File: src/rtl/julia_pkg.sv
// julia_pkg: definitions shared by the pixel writer and its FIFO.
//   BYTE_LANES         - byte lanes in one SDRAM data word
//   FIFO_DEPTH_DEFAULT - default number of buffered pixel writes
//   state_t            - frame control states
//   lane_mask()        - byte enables for a pixel at a byte offset
//   crosses_word()     - pixel would spill past the end of its word
package julia_pkg;

   localparam int unsigned BYTE_LANES         = 4;
   localparam int unsigned FIFO_DEPTH_DEFAULT = 4;

   typedef enum logic [1:0] {
      ST_IDLE = 2'd0,
      ST_RUN  = 2'd1,
      ST_DONE = 2'd2
   } state_t;

   // ((1 << size) - 1) << offset, cut down to the lanes of one word.
   function automatic logic [BYTE_LANES-1:0] lane_mask(input logic [7:0] size,
                                                       input logic [1:0] offset);
      logic [7:0] m;
      m = (8'd1 << size) - 8'd1;
      m = m << offset;
      return m[BYTE_LANES-1:0];
   endfunction

   function automatic logic crosses_word(input logic [7:0] size, input logic [1:0] offset);
      logic [8:0] s;
      s = {7'd0, offset} + {1'b0, size};
      return s > 9'(BYTE_LANES);
   endfunction

endpackage

File: src/rtl/pixel_fifo.sv
// pixel_fifo: synchronous FIFO with registered occupancy.
//   clk, n_rst        - clock, asynchronous active-low reset
//   i_clr             - synchronous flush (wins over push/pop)
//   i_push, i_wdata   - write side; ignored when full
//   i_pop, o_rdata    - read side; o_rdata is the head, valid when not empty
//   o_full, o_empty   - status derived from the registered count
//   o_count           - number of stored entries
module pixel_fifo #(
   parameter int unsigned WIDTH = 64,
   parameter int unsigned DEPTH = 4,
   localparam int unsigned AW = $clog2(DEPTH),
   localparam int unsigned CW = AW + 1
) (
   input  logic             clk,
   input  logic             n_rst,
   input  logic             i_clr,
   input  logic             i_push,
   input  logic [WIDTH-1:0] i_wdata,
   input  logic             i_pop,
   output logic [WIDTH-1:0] o_rdata,
   output logic             o_full,
   output logic             o_empty,
   output logic [CW-1:0]    o_count
);

   logic [WIDTH-1:0] r_mem [DEPTH];
   logic [AW-1:0]    r_wr_ptr;
   logic [AW-1:0]    r_rd_ptr;
   logic [CW-1:0]    r_count;
   logic             w_do_push;
   logic             w_do_pop;

   assign o_full    = (r_count == CW'(DEPTH));
   assign o_empty   = (r_count == '0);
   assign o_count   = r_count;
   assign o_rdata   = r_mem[r_rd_ptr];
   assign w_do_push = i_push && !o_full;
   assign w_do_pop  = i_pop && !o_empty;

   // Storage is not reset; the head is only meaningful while not empty.
   always_ff @(posedge clk) begin
      if (w_do_push && !i_clr) begin
         r_mem[r_wr_ptr] <= i_wdata;
      end
   end

   // DEPTH is a power of two, so pointers wrap by overflow.
   always_ff @(posedge clk or negedge n_rst) begin
      if (!n_rst) begin
         r_wr_ptr <= '0;
         r_rd_ptr <= '0;
         r_count  <= '0;
      end else if (i_clr) begin
         r_wr_ptr <= '0;
         r_rd_ptr <= '0;
         r_count  <= '0;
      end else begin
         if (w_do_push) r_wr_ptr <= r_wr_ptr + 1'b1;
         if (w_do_pop)  r_rd_ptr <= r_rd_ptr + 1'b1;
         case ({w_do_push, w_do_pop})
            2'b10:   r_count <= r_count + 1'b1;
            2'b01:   r_count <= r_count - 1'b1;
            default: r_count <= r_count;
         endcase
      end
   end

endmodule

File: src/rtl/pixel_writer.sv
// pixel_writer: buffers addressed pixels and writes them to SDRAM over an
// Avalon-MM write master, one pixel per bus word, with byte-lane steering.
//   clk, n_rst                 - clock, asynchronous active-low reset
//   start                      - begin a frame (ignored while running)
//   total_pixels, pixel_size   - frame length and bytes per pixel, sampled on start
//   in_valid/in_address/in_color/in_ready - upstream pixel handshake
//   avm_*                      - SDRAM write master, driven from the FIFO head
//   done                       - frame complete
//   error                      - sticky: a pixel crossed a word boundary
module pixel_writer
   import julia_pkg::*;
#(
   parameter int unsigned PIXELBITS  = 4,
   parameter int unsigned FIFO_DEPTH = FIFO_DEPTH_DEFAULT
) (
   input  logic                  clk,
   input  logic                  n_rst,
   input  logic                  start,
   input  logic [19:0]           total_pixels,
   input  logic [PIXELBITS-1:0]  pixel_size,
   input  logic                  in_valid,
   input  logic [31:0]           in_address,
   input  logic [31:0]           in_color,
   output logic                  in_ready,
   output logic                  avm_write,
   output logic [31:0]           avm_address,
   output logic [31:0]           avm_writedata,
   output logic [BYTE_LANES-1:0] avm_byteenable,
   input  logic                  avm_waitrequest,
   output logic                  done,
   output logic                  error
);

   localparam int unsigned CW = $clog2(FIFO_DEPTH) + 1;

   state_t               r_state;
   state_t               w_state_nxt;
   logic [19:0]          r_total;
   logic [PIXELBITS-1:0] r_size;
   logic [19:0]          r_written;
   logic [19:0]          w_written_nxt;
   logic                 r_error;

   logic                 w_start_ok;
   logic                 w_push;
   logic                 w_pop;
   logic [63:0]          w_head;
   logic [31:0]          w_head_addr;
   logic [31:0]          w_head_color;
   logic                 w_full;
   logic                 w_empty;
   logic [CW-1:0]        w_count;

   assign w_start_ok    = start && (r_state != ST_RUN);
   assign in_ready      = (r_state == ST_RUN) && !w_full;
   assign w_push        = in_valid && in_ready;
   assign w_pop         = avm_write && !avm_waitrequest;
   assign w_written_nxt = r_written + {19'd0, w_pop};

   pixel_fifo #(
      .WIDTH (64),
      .DEPTH (FIFO_DEPTH)
   ) u_fifo (
      .clk     (clk),
      .n_rst   (n_rst),
      .i_clr   (w_start_ok),
      .i_push  (w_push),
      .i_wdata ({in_address, in_color}),
      .i_pop   (w_pop),
      .o_rdata (w_head),
      .o_full  (w_full),
      .o_empty (w_empty),
      .o_count (w_count)
   );

   assign w_head_addr  = w_head[63:32];
   assign w_head_color = w_head[31:0];

   // Head outputs are forced to zero while empty so reset leaves the bus quiet.
   assign avm_write      = (w_count != '0);
   assign avm_address    = w_empty ? 32'd0 : {w_head_addr[31:2], 2'b00};
   assign avm_writedata  = w_empty ? 32'd0 : (w_head_color << {w_head_addr[1:0], 3'b000});
   assign avm_byteenable = w_empty ? '0 : lane_mask(8'(r_size), w_head_addr[1:0]);

   assign done  = (r_state == ST_DONE);
   assign error = r_error;

   // Completion looks at the count including this cycle's pop, so done rises
   // the cycle after the final write is accepted.
   always_comb begin
      w_state_nxt = r_state;
      case (r_state)
         ST_IDLE, ST_DONE: if (start) w_state_nxt = ST_RUN;
         ST_RUN:           if (w_written_nxt == r_total) w_state_nxt = ST_DONE;
         default:          w_state_nxt = ST_IDLE;
      endcase
   end

   always_ff @(posedge clk or negedge n_rst) begin
      if (!n_rst) begin
         r_state   <= ST_IDLE;
         r_total   <= '0;
         r_size    <= '0;
         r_written <= '0;
         r_error   <= 1'b0;
      end else begin
         r_state <= w_state_nxt;
         if (w_start_ok) begin
            r_total   <= total_pixels;
            r_size    <= pixel_size;
            r_written <= '0;
            r_error   <= 1'b0;
         end else begin
            if (w_pop) r_written <= w_written_nxt;
            if (w_push && crosses_word(8'(r_size), in_address[1:0])) r_error <= 1'b1;
         end
      end
   end

endmodule

File: config.mk
export PLATFORM = asap7
export DESIGN_NAME = pixel_writer
export DESIGN_NICKNAME = d
export VERILOG_FILES = /design/src/rtl/julia_pkg.sv /design/src/rtl/pixel_fifo.sv /design/src/rtl/pixel_writer.sv
export SDC_FILE = /design/constraint.sdc
export NUM_CORES = 1
export LEC_CHECK = 0
export BUFFER_PORTS_ARGS = -buffer_cell BUFx2_ASAP7_75t_R
export CAP_MARGIN = 20
export CORE_ASPECT_RATIO = 1.2
export CORE_MARGIN = 1
export CORE_UTILIZATION = 40
export CORNER = TC
export CTS_BUF_LIST = BUFx4_ASAP7_75t_R BUFx8_ASAP7_75t_R BUFx16f_ASAP7_75t_R
export CTS_CLUSTER_DIAMETER = 40
export CTS_CLUSTER_SIZE = 25
export DETAILED_ROUTE_END_ITERATION = 10
export PLACE_DENSITY = 0.64
export SLEW_MARGIN = 20
export SYNTH_ARGS = -nofsm -noshare
export SYNTH_HDL_FRONTEND = slang
export SYNTH_SLANG_ARGS = --single-unit
File: constraint.sdc
# times in ps, capacitances in fF
create_clock -name clk -period 747 [get_ports clk]
set_input_delay 37.35 -clock clk [delete_from_list [all_inputs] [get_ports clk]]
set_output_delay 37.35 -clock clk [all_outputs]
set_load 0.5 [all_outputs]
==> results of run 1 <==
registers in the layout, indices dropped and copies added, names as in the netlist:
signal,cells
r_state,2
r_size,4
u_fifo.o_count,3
u_fifo.r_wr_ptr,2
u_fifo.r_mem,256
r_total,20
u_fifo.r_rd_ptr,2
error,1
r_written,20
layer usage:
| layer | global-route usage, % | vias up |
|---|---|---|
| M1 | - | 6273 |
| M2 | 19.1 | 8303 |
| M3 | 17.6 | 571 |
| M4 | 1.54 | 109 |
| M5 | 1.77 | 4 |
| M6 | 0 | 0 |
| M7 | 0 | - |
worst max path at each step:
stage / end / slack, ps / cells past startpoint
floorplan: r_state[1]$_DFFE_PN0P_ / 348 / 9
global placement: avm_writedata[27] / 267 / 9
detailed placement: avm_writedata[27] / 265 / 9
CTS: avm_writedata[27] / 169 / 9
global route: avm_writedata[29] / 149 / 9
finish: avm_writedata[25] / 167 / 10
cell usage in the layout (no fill, tap or decap), drive strengths merged:
cell,Yosys,routed
XNOR2,32,32
OR5,2,2
XOR2,4,4
AOI21,4,4
CKINVDC,0,1
DFFHQN,256,256
AO21,327,327
NOR2,284,284
AO22,2,2
AO32,9,9
OR3,15,15
DFFASRHQN,54,54
OAI21,30,30
OR4,13,13
INV,116,116
AO211,1,1
TIEHI,1,54
AO31,2,2
OR2,66,66
AND2,54,54
BUF,135,394
NAND2,106,106
AOI211,1,1
OA21,51,51
AOI221,1,1
TIELO,1,2
MAJ,1,1
NOR3,3,3
AND3,34,34
OA211,109,109
OA31,3,3
NAND3,1,1
OAI22,1,1
AND4,4,4
AND5,3,3
worst reg2reg max path, stage delays in order, from the launching register on:
cell         delay [ps]
DFFASRHQNx1          85
OR4x1                58
OR4x2                85
OR4x1                64
XNOR2x2              34
AND5x1               38
AND4x2               40
AO22x2               23
repair_timing:
item                      in CTS  in global routing
setup buffers                  0                  0
hold buffers                 186                  6
hold endpoints to repair     287                 22
power by group:
part           switching, µW  total (µW)  internal [µW]
clock network            164         316            152
registers                176        1060            886
logic                    674        1550            877
total                   1010        2930           1920
metrics by stage:
step / area, µm² / util [%] / setup slack (ps) / total power [µW] / instances
after CTS: 252 / 45.9 / 169 / 2940 / 2218
final: 254 / 46.2 / 167 / 2930 / 2230
after detailed placement: 233 / 42.4 / 265 / 2610 / 2011
after floorplan: 224 / - / 348 / 2350 / 1780
after global routing: 254 / 46.2 / 149 / 3050 / 2230
after global placement: 233 / 42.4 / 267 / 2600 / 2011
kinds of logic (layout without fill, tap and decap cells):
| logic type | after synthesis | in the layout | share of synthesized area [%] |
|---|---|---|---|
| buffers and inverters | 251 | 511 | 6.84 |
| flip-flops | 310 | 310 | 42.9 |
| other | 2 | 56 | 0.0394 |
| AO/OA/AOI/OAI | 541 | 541 | 24.2 |
| adder cells (fa/ha/maj) | 1 | 1 | 0.0591 |
| XOR/XNOR | 36 | 36 | 2.61 |
| AND/OR/NAND/NOR | 585 | 585 | 23.4 |
area by class of cell:
class / count / area, µm²
fill: 2826 / 296
multi-input combinational: 1163 / 112
sequential: 310 / 95.1
timing repair buffer: 374 / 28.8
tap: 190 / 5.54
clock buffer: 20 / 5.32
inverter: 116 / 5.12
tie: 56 / 2.45
clock inverter: 1 / 0.379
==> run metrics, run 1 <==
synth warn=1; TNS Setup=0 ps; R2R Path End=r_state[1]$_DFFE_PN0P_; WL final=4.60 mm; VDD IR-drop max=0.00581 V; Hold Path Stages=4; cell count after synthesis=1726; chip height=27.8 µm; clock skew=7.79 ps; GPL Wtd Cong=0.514; Synth Register Bits=310; RSZ-0062 raised after global routing=no; CTS Sinks=310; Synth Area per Inst=0.129 µm²; Skew-Pair Late Insertion Delay=86 ps; Worst Path Buf+Inv=4; class of the worst hold path=in -> reg; fin crit period=580 ps; flop-to-flop setup slack=302 ps; M4 wire length=295 µm; largest cells by area after synthesis=DFFHQNx1, AO21x1, NOR2x1; Clock Path Buffers=3; worst stage delay on the critical path=76 ps; via/cell ratio=6.84; GRT Total Usage=8.25%; fraction of layout cells with a size suffix above 1=35.5%; Fin Hold WS=3.66 ps; most common cell in the synthesized netlist=AO21x1; Slew @ Worst Pin=237 ps; Main synth FF type=DFFHQNx1; DIE WIDTH=23.5 µm; Pins Over Slew Limit=0; largest net degree at the start of global routing=138; share of the synthesized area in the top cell type=33.6%; CP Cell Sequence=BUFx6f > OR2x2 > OAI21x1 > AOI21x1 > BUFx3 > OA211x2 > INVx1 > OA211x2 > OA21x2 > BUFx2; DRT M2 WL=1.87 mm; Worst Path Required=710 ps; Overflow after GRT=0; Clock Pin Slew Worst Setup and Hold Paths=20 ps; row cnt=95; critical path class=reg -> out; first-pass GRT wire length=7.19 mm; Lkg Pwr=0.201 µW; vias in the first global route=14362; synth unique cells=41; Largest delay share family, worst path=buffers and inverters; Starting Density=40.4%; most frequent cells after synthesis=AO21x1, NOR2x1, DFFHQNx1, BUFx2, INVx1; largest area contributor in the netlist=DFFHQNx1; core area=550 µm²; Startpoint Class=flip-flop; period utilisation layout=77.7%; TritonCTS clock tree=done; area of the die=653 µm²; sequential-to-total area share from yosys stat=42.9%; Num CTS Buffers=16; placed wire-length estimate=2.87 mm; R2R Path Start=r_written[1]$_DFFE_PN0P_; CP endpoint kind=primary output; clk root buf=BUFx8; Via Count=15260; H-tree levels=1; post-synthesis cell area=222 µm²; PD cells=11500 nW/µm²; post-DR wirelength/cell=2.06 µm; DRT antenna net count=0; asr flop ratio synth=17.4%; routed wl M3=2.29 mm; # resized after CTS=0; Layout area overhead=14.6%; fmax=1.72 GHz; critical path startpoint=u_fifo.r_rd_ptr[0]$_DFFE_PN0P_; input/output buffers=162; Critical Path Slowest Stage Cell=BUFx6f; R2R depth=7; Hold Vio Cnt, Final=0; beginning of the worst hold path=total_pixels[1]; max cap viols=0; Critical Path AT=543 ps; DRC=0; Most common cell on crit path=OA211x2; number of DRC markers in iteration 0=334; # diodes=0; I/O pin total=165; Setup Viol. Count Final=0; outcome=complete, no violations; DR pass1 iterations=4; Slew HR=25.9%; Nets=2130; hold path endpoint=r_total[1]$_DFFE_PN0P_; CP max FO=137
Note: power is estimated with default switching activity, not from simulation.
==> run 2, diff against run 1 <==
- ABC_AREA: unset -> 1
- PLACE_DENSITY: 0.64 -> 0.66
- clock period: 747 -> 490 ps (I/O delays scaled with it)
==> run 2 against run 1 <==
Against the previous run: via count grew 8.6%; critical path type unchanged; clock power grew 54%; combinational power grew 54%; final cell count grew 7.3%; die area grew 1.3%; register-to-register slack lost 230 ps; synthesized cell count grew 3.5%; critical path depth shrank 2; area after synthesis grew 1.4%; count of clock-buffer cells in the layout grew 1; critical endpoint is now avm_writedata[28]; sequential power grew 45%.
==> run metrics, run 2 <==
largest net degree at the start of global routing=113 (-18%); TNS Setup=0 ps (unchanged); DRT antenna net count=0 (unchanged); Setup Viol. Count Final=0 (unchanged); I/O pin total=165 (unchanged); area of the die=662 µm² (+1.3%); synth unique cells=31 (-24%); Via Count=16574 (+8.6%); Starting Density=40.6% (+0.24 points); Largest register FFs=256 (unchanged); largest area contributor in the netlist=DFFHQNx1; post-synthesis cell area=225 µm² (+1.4%); Fin Hold WS=0.779 ps (-2.89 ps); row cnt=95 (unchanged); Hold Vio Cnt, Final=0 (unchanged); max cap viols=0 (unchanged); clk root buf=BUFx8; Pins Over Slew Limit=0 (unchanged); Critical Path AT=449 ps (-94 ps); Clock Pin Slew Worst Setup and Hold Paths=24 ps (+4 ps); Worst Path Buf+Inv=3 (-1); share of the synthesized area in the top cell type=33.2% (-0.45 points); H-tree levels=1 (unchanged); CP endpoint kind=primary output; fmax=2.11 GHz; class of the worst hold path=in -> reg; Largest regs=u_fifo.r_mem (256), r_total (20), r_written (20); worst stage delay on the critical path=78 ps (+3 ps); input/output buffers=162 (unchanged); RSZ-0062 raised after global routing=no; cell count after synthesis=1787 (+3.5%); Worst Path Required=466 ps (-244 ps); PD cells=16600 nW/µm² (+44%); Reg with most FFs=u_fifo.r_mem; asr flop ratio synth=17.4% (unchanged); placed wire-length estimate=3.15 mm (+9.9%); Skew-Pair Late Insertion Delay=89 ps (+3 ps); clock skew=11.2 ps (+3.38 ps); Synth Area per Inst=0.126 µm² (-2.1%); DRC=0 (unchanged); CTS Sinks=310 (unchanged); VDD IR-drop max=0.00832 V (+43%); TritonCTS clock tree=done; WL final=4.99 mm (+8.5%); GRT Total Usage=8.89% (+0.64 points); core area=554 µm² (+0.76%); synth warn=1 (unchanged); Critical Path Slowest Stage Cell=DFFASRHQNx1; Layout fillers=2854 (+0.99%); commonest non-fill, non-tap cells in the layout=BUFx2, AO21x1, NAND2x1; fin crit period=474 ps; Largest delay share family, worst path=compound AO/OA/AOI/OAI gates; Slew @ Worst Pin=164 ps (-73.3 ps); commonest non-fill, non-tap cell in the layout=BUFx2; period utilisation layout=96.6%; most common cell in the synthesized netlist=AO21x1; Synth Register Bits=310 (unchanged); Lkg Pwr=0.209 µW (+4.2%); # diodes=0 (unchanged); Clock Path Buffers=3 (unchanged); CP max FO=54 (-61%); fraction of layout cells with a size suffix above 1=35.4% (-0.084 points); Slew HR=48.8% (+23 points); Main synth FF type=DFFHQNx1; number of DRC markers in iteration 0=287 (-14%); first-pass GRT wire length=7.82 mm (+8.7%); Most common cell on crit path=AO32x1; critical path class=reg -> out; via/cell ratio=6.93 (+1.2%); Num CTS Buffers=16 (unchanged); most frequent cells after synthesis=AO21x1, NAND2x1, DFFHQNx1, OA21x2, INVx1; CP Cell Sequence=BUFx3 > BUFx6f > OA21x2 > AO32x1 > AND2x2 > AO21x1 > AO32x1 > BUFx2; sequential-to-total area share from yosys stat=42.3% (-0.58 points); outcome=complete, no violations; post-DR wirelength/cell=2.08 µm (+1.1%); vias in the first global route=15579 (+8.5%); GPL Wtd Cong=0.564 (+9.6%); Layout area overhead=17.8%; DIE WIDTH=23.6 µm (+0.62%); largest cells by area after synthesis=DFFHQNx1, AO21x1, NAND2x1; chip height=28.0 µm (+0.63%); DR pass1 iterations=4 (unchanged); Nets=2292 (+7.6%); Startpoint Class=flip-flop; Overflow after GRT=0 (unchanged)
-- run 2: cell types whose count changed after synthesis, moves of 12 or more --
cell     change
NAND2x1    +189
OA21x2     +170
NOR2x1     -168
OA211x2    -108
OR2x2       -66
INVx1       +54
AOI21x1     +37
XNOR2x2     -29
AO21x1      -28
AO32x1      +25
AND2x2      -15
NAND3x1     +12
OR4x1       -12
-- run 2: kinds of logic after synthesis --
logic type             share of synthesized area (%)
XOR/XNOR                                        1.30
flip-flops                                      42.3
buffers and inverters                           7.41
AND/OR/NAND/NOR                                 22.0
other                                         0.0389
AO/OA/AOI/OAI                                   27.0
-- run 2: timing repair --
item,CTS,global route
resized for setup,1,2
cloned,0,0
hold buffers,267,7
endpoints found under the setup margin,20,36
hold endpoints to repair,339,57
setup buffers,0,2
-- run 2: path summary, 6_finish.rpt --
kind / slack [ps] / startpoint / to / cells past startpoint
setup / recovery: 16 / u_fifo.r_rd_ptr[0]$_DFFE_PN0P_ / avm_writedata[28] / 8
hold / removal: 0.8 / total_pixels[6] / r_total[6]$_DFFE_PN0P_ / 5
setup reg to reg: 68 / u_fifo.o_count[0]$_DFFE_PN0P_ / u_fifo.r_mem[0][38]$_DFFE_PP_ / 9
hold reg to reg: 65 / u_fifo.r_mem[2][62]$_DFFE_PP_ / u_fifo.r_mem[2][62]$_DFFE_PP_ / 2
max in group asynchronous: 441 / n_rst / u_fifo.o_count[0]$_DFFE_PN0P_ / 6
min in group asynchronous: 16 / n_rst / r_written[9]$_DFFE_PN0P_ / 6
-- run 2: where the power goes --
part           switching [µW]  leakage, µW  total, µW  internal (µW)
logic                    1140        0.134       2380           1240
clock network             253      0.00867        488            235
registers                 215       0.0669       1540           1320
-- run 2: layout make-up --
cell class | instances | area (µm²) | area share [%]
multi-input combinational | 1178 | 113 | 42.7
timing repair buffer | 465 | 35.5 | 13.4
sequential | 310 | 95.1 | 35.9
inverter | 172 | 7.63 | 2.88
clock buffer | 21 | 5.42 | 2.05
tap | 190 | 5.54 | 2.09
clock inverter | 1 | 0.379 | 0.143
tie | 56 | 2.45 | 0.924
-- run 2: worst min-delay path: stages --
cell and delay [ps]:
BUFx2 15, BUFx2 17, BUFx2 17, AND3x1 16, AO21x1 18
-- run 2: layer usage --
layer / share of wire (%) / vias to the layer above / GRT usage [%] / wire (µm)
M2: 39 / 9132 / 20.7 / 1940
M7: 0 / - / 0 / 0
M5: 2.5 / 0 / 1.64 / 126
M1: - / 6603 / - / -
M3: 51 / 713 / 19.1 / 2530
M4: 7.9 / 126 / 1.64 / 395
M6: 0 / 0 / 0 / 0
-- run 2: per-stage QoR --
stage | cell area [µm²] | power [µW] | instances | utilization (%) | setup slack [ps]
global placement | 238 | 3820 | 2093 | 43.0 | 74.6
global route | 265 | 4570 | 2393 | 47.8 | 7.02
floorplan | 227 | 3400 | 1841 | - | 96.4
finish | 265 | 4400 | 2393 | 47.8 | 16.5
detailed placement | 238 | 3840 | 2093 | 43.0 | 70.6
CTS | 264 | 4420 | 2382 | 47.6 | 0.121
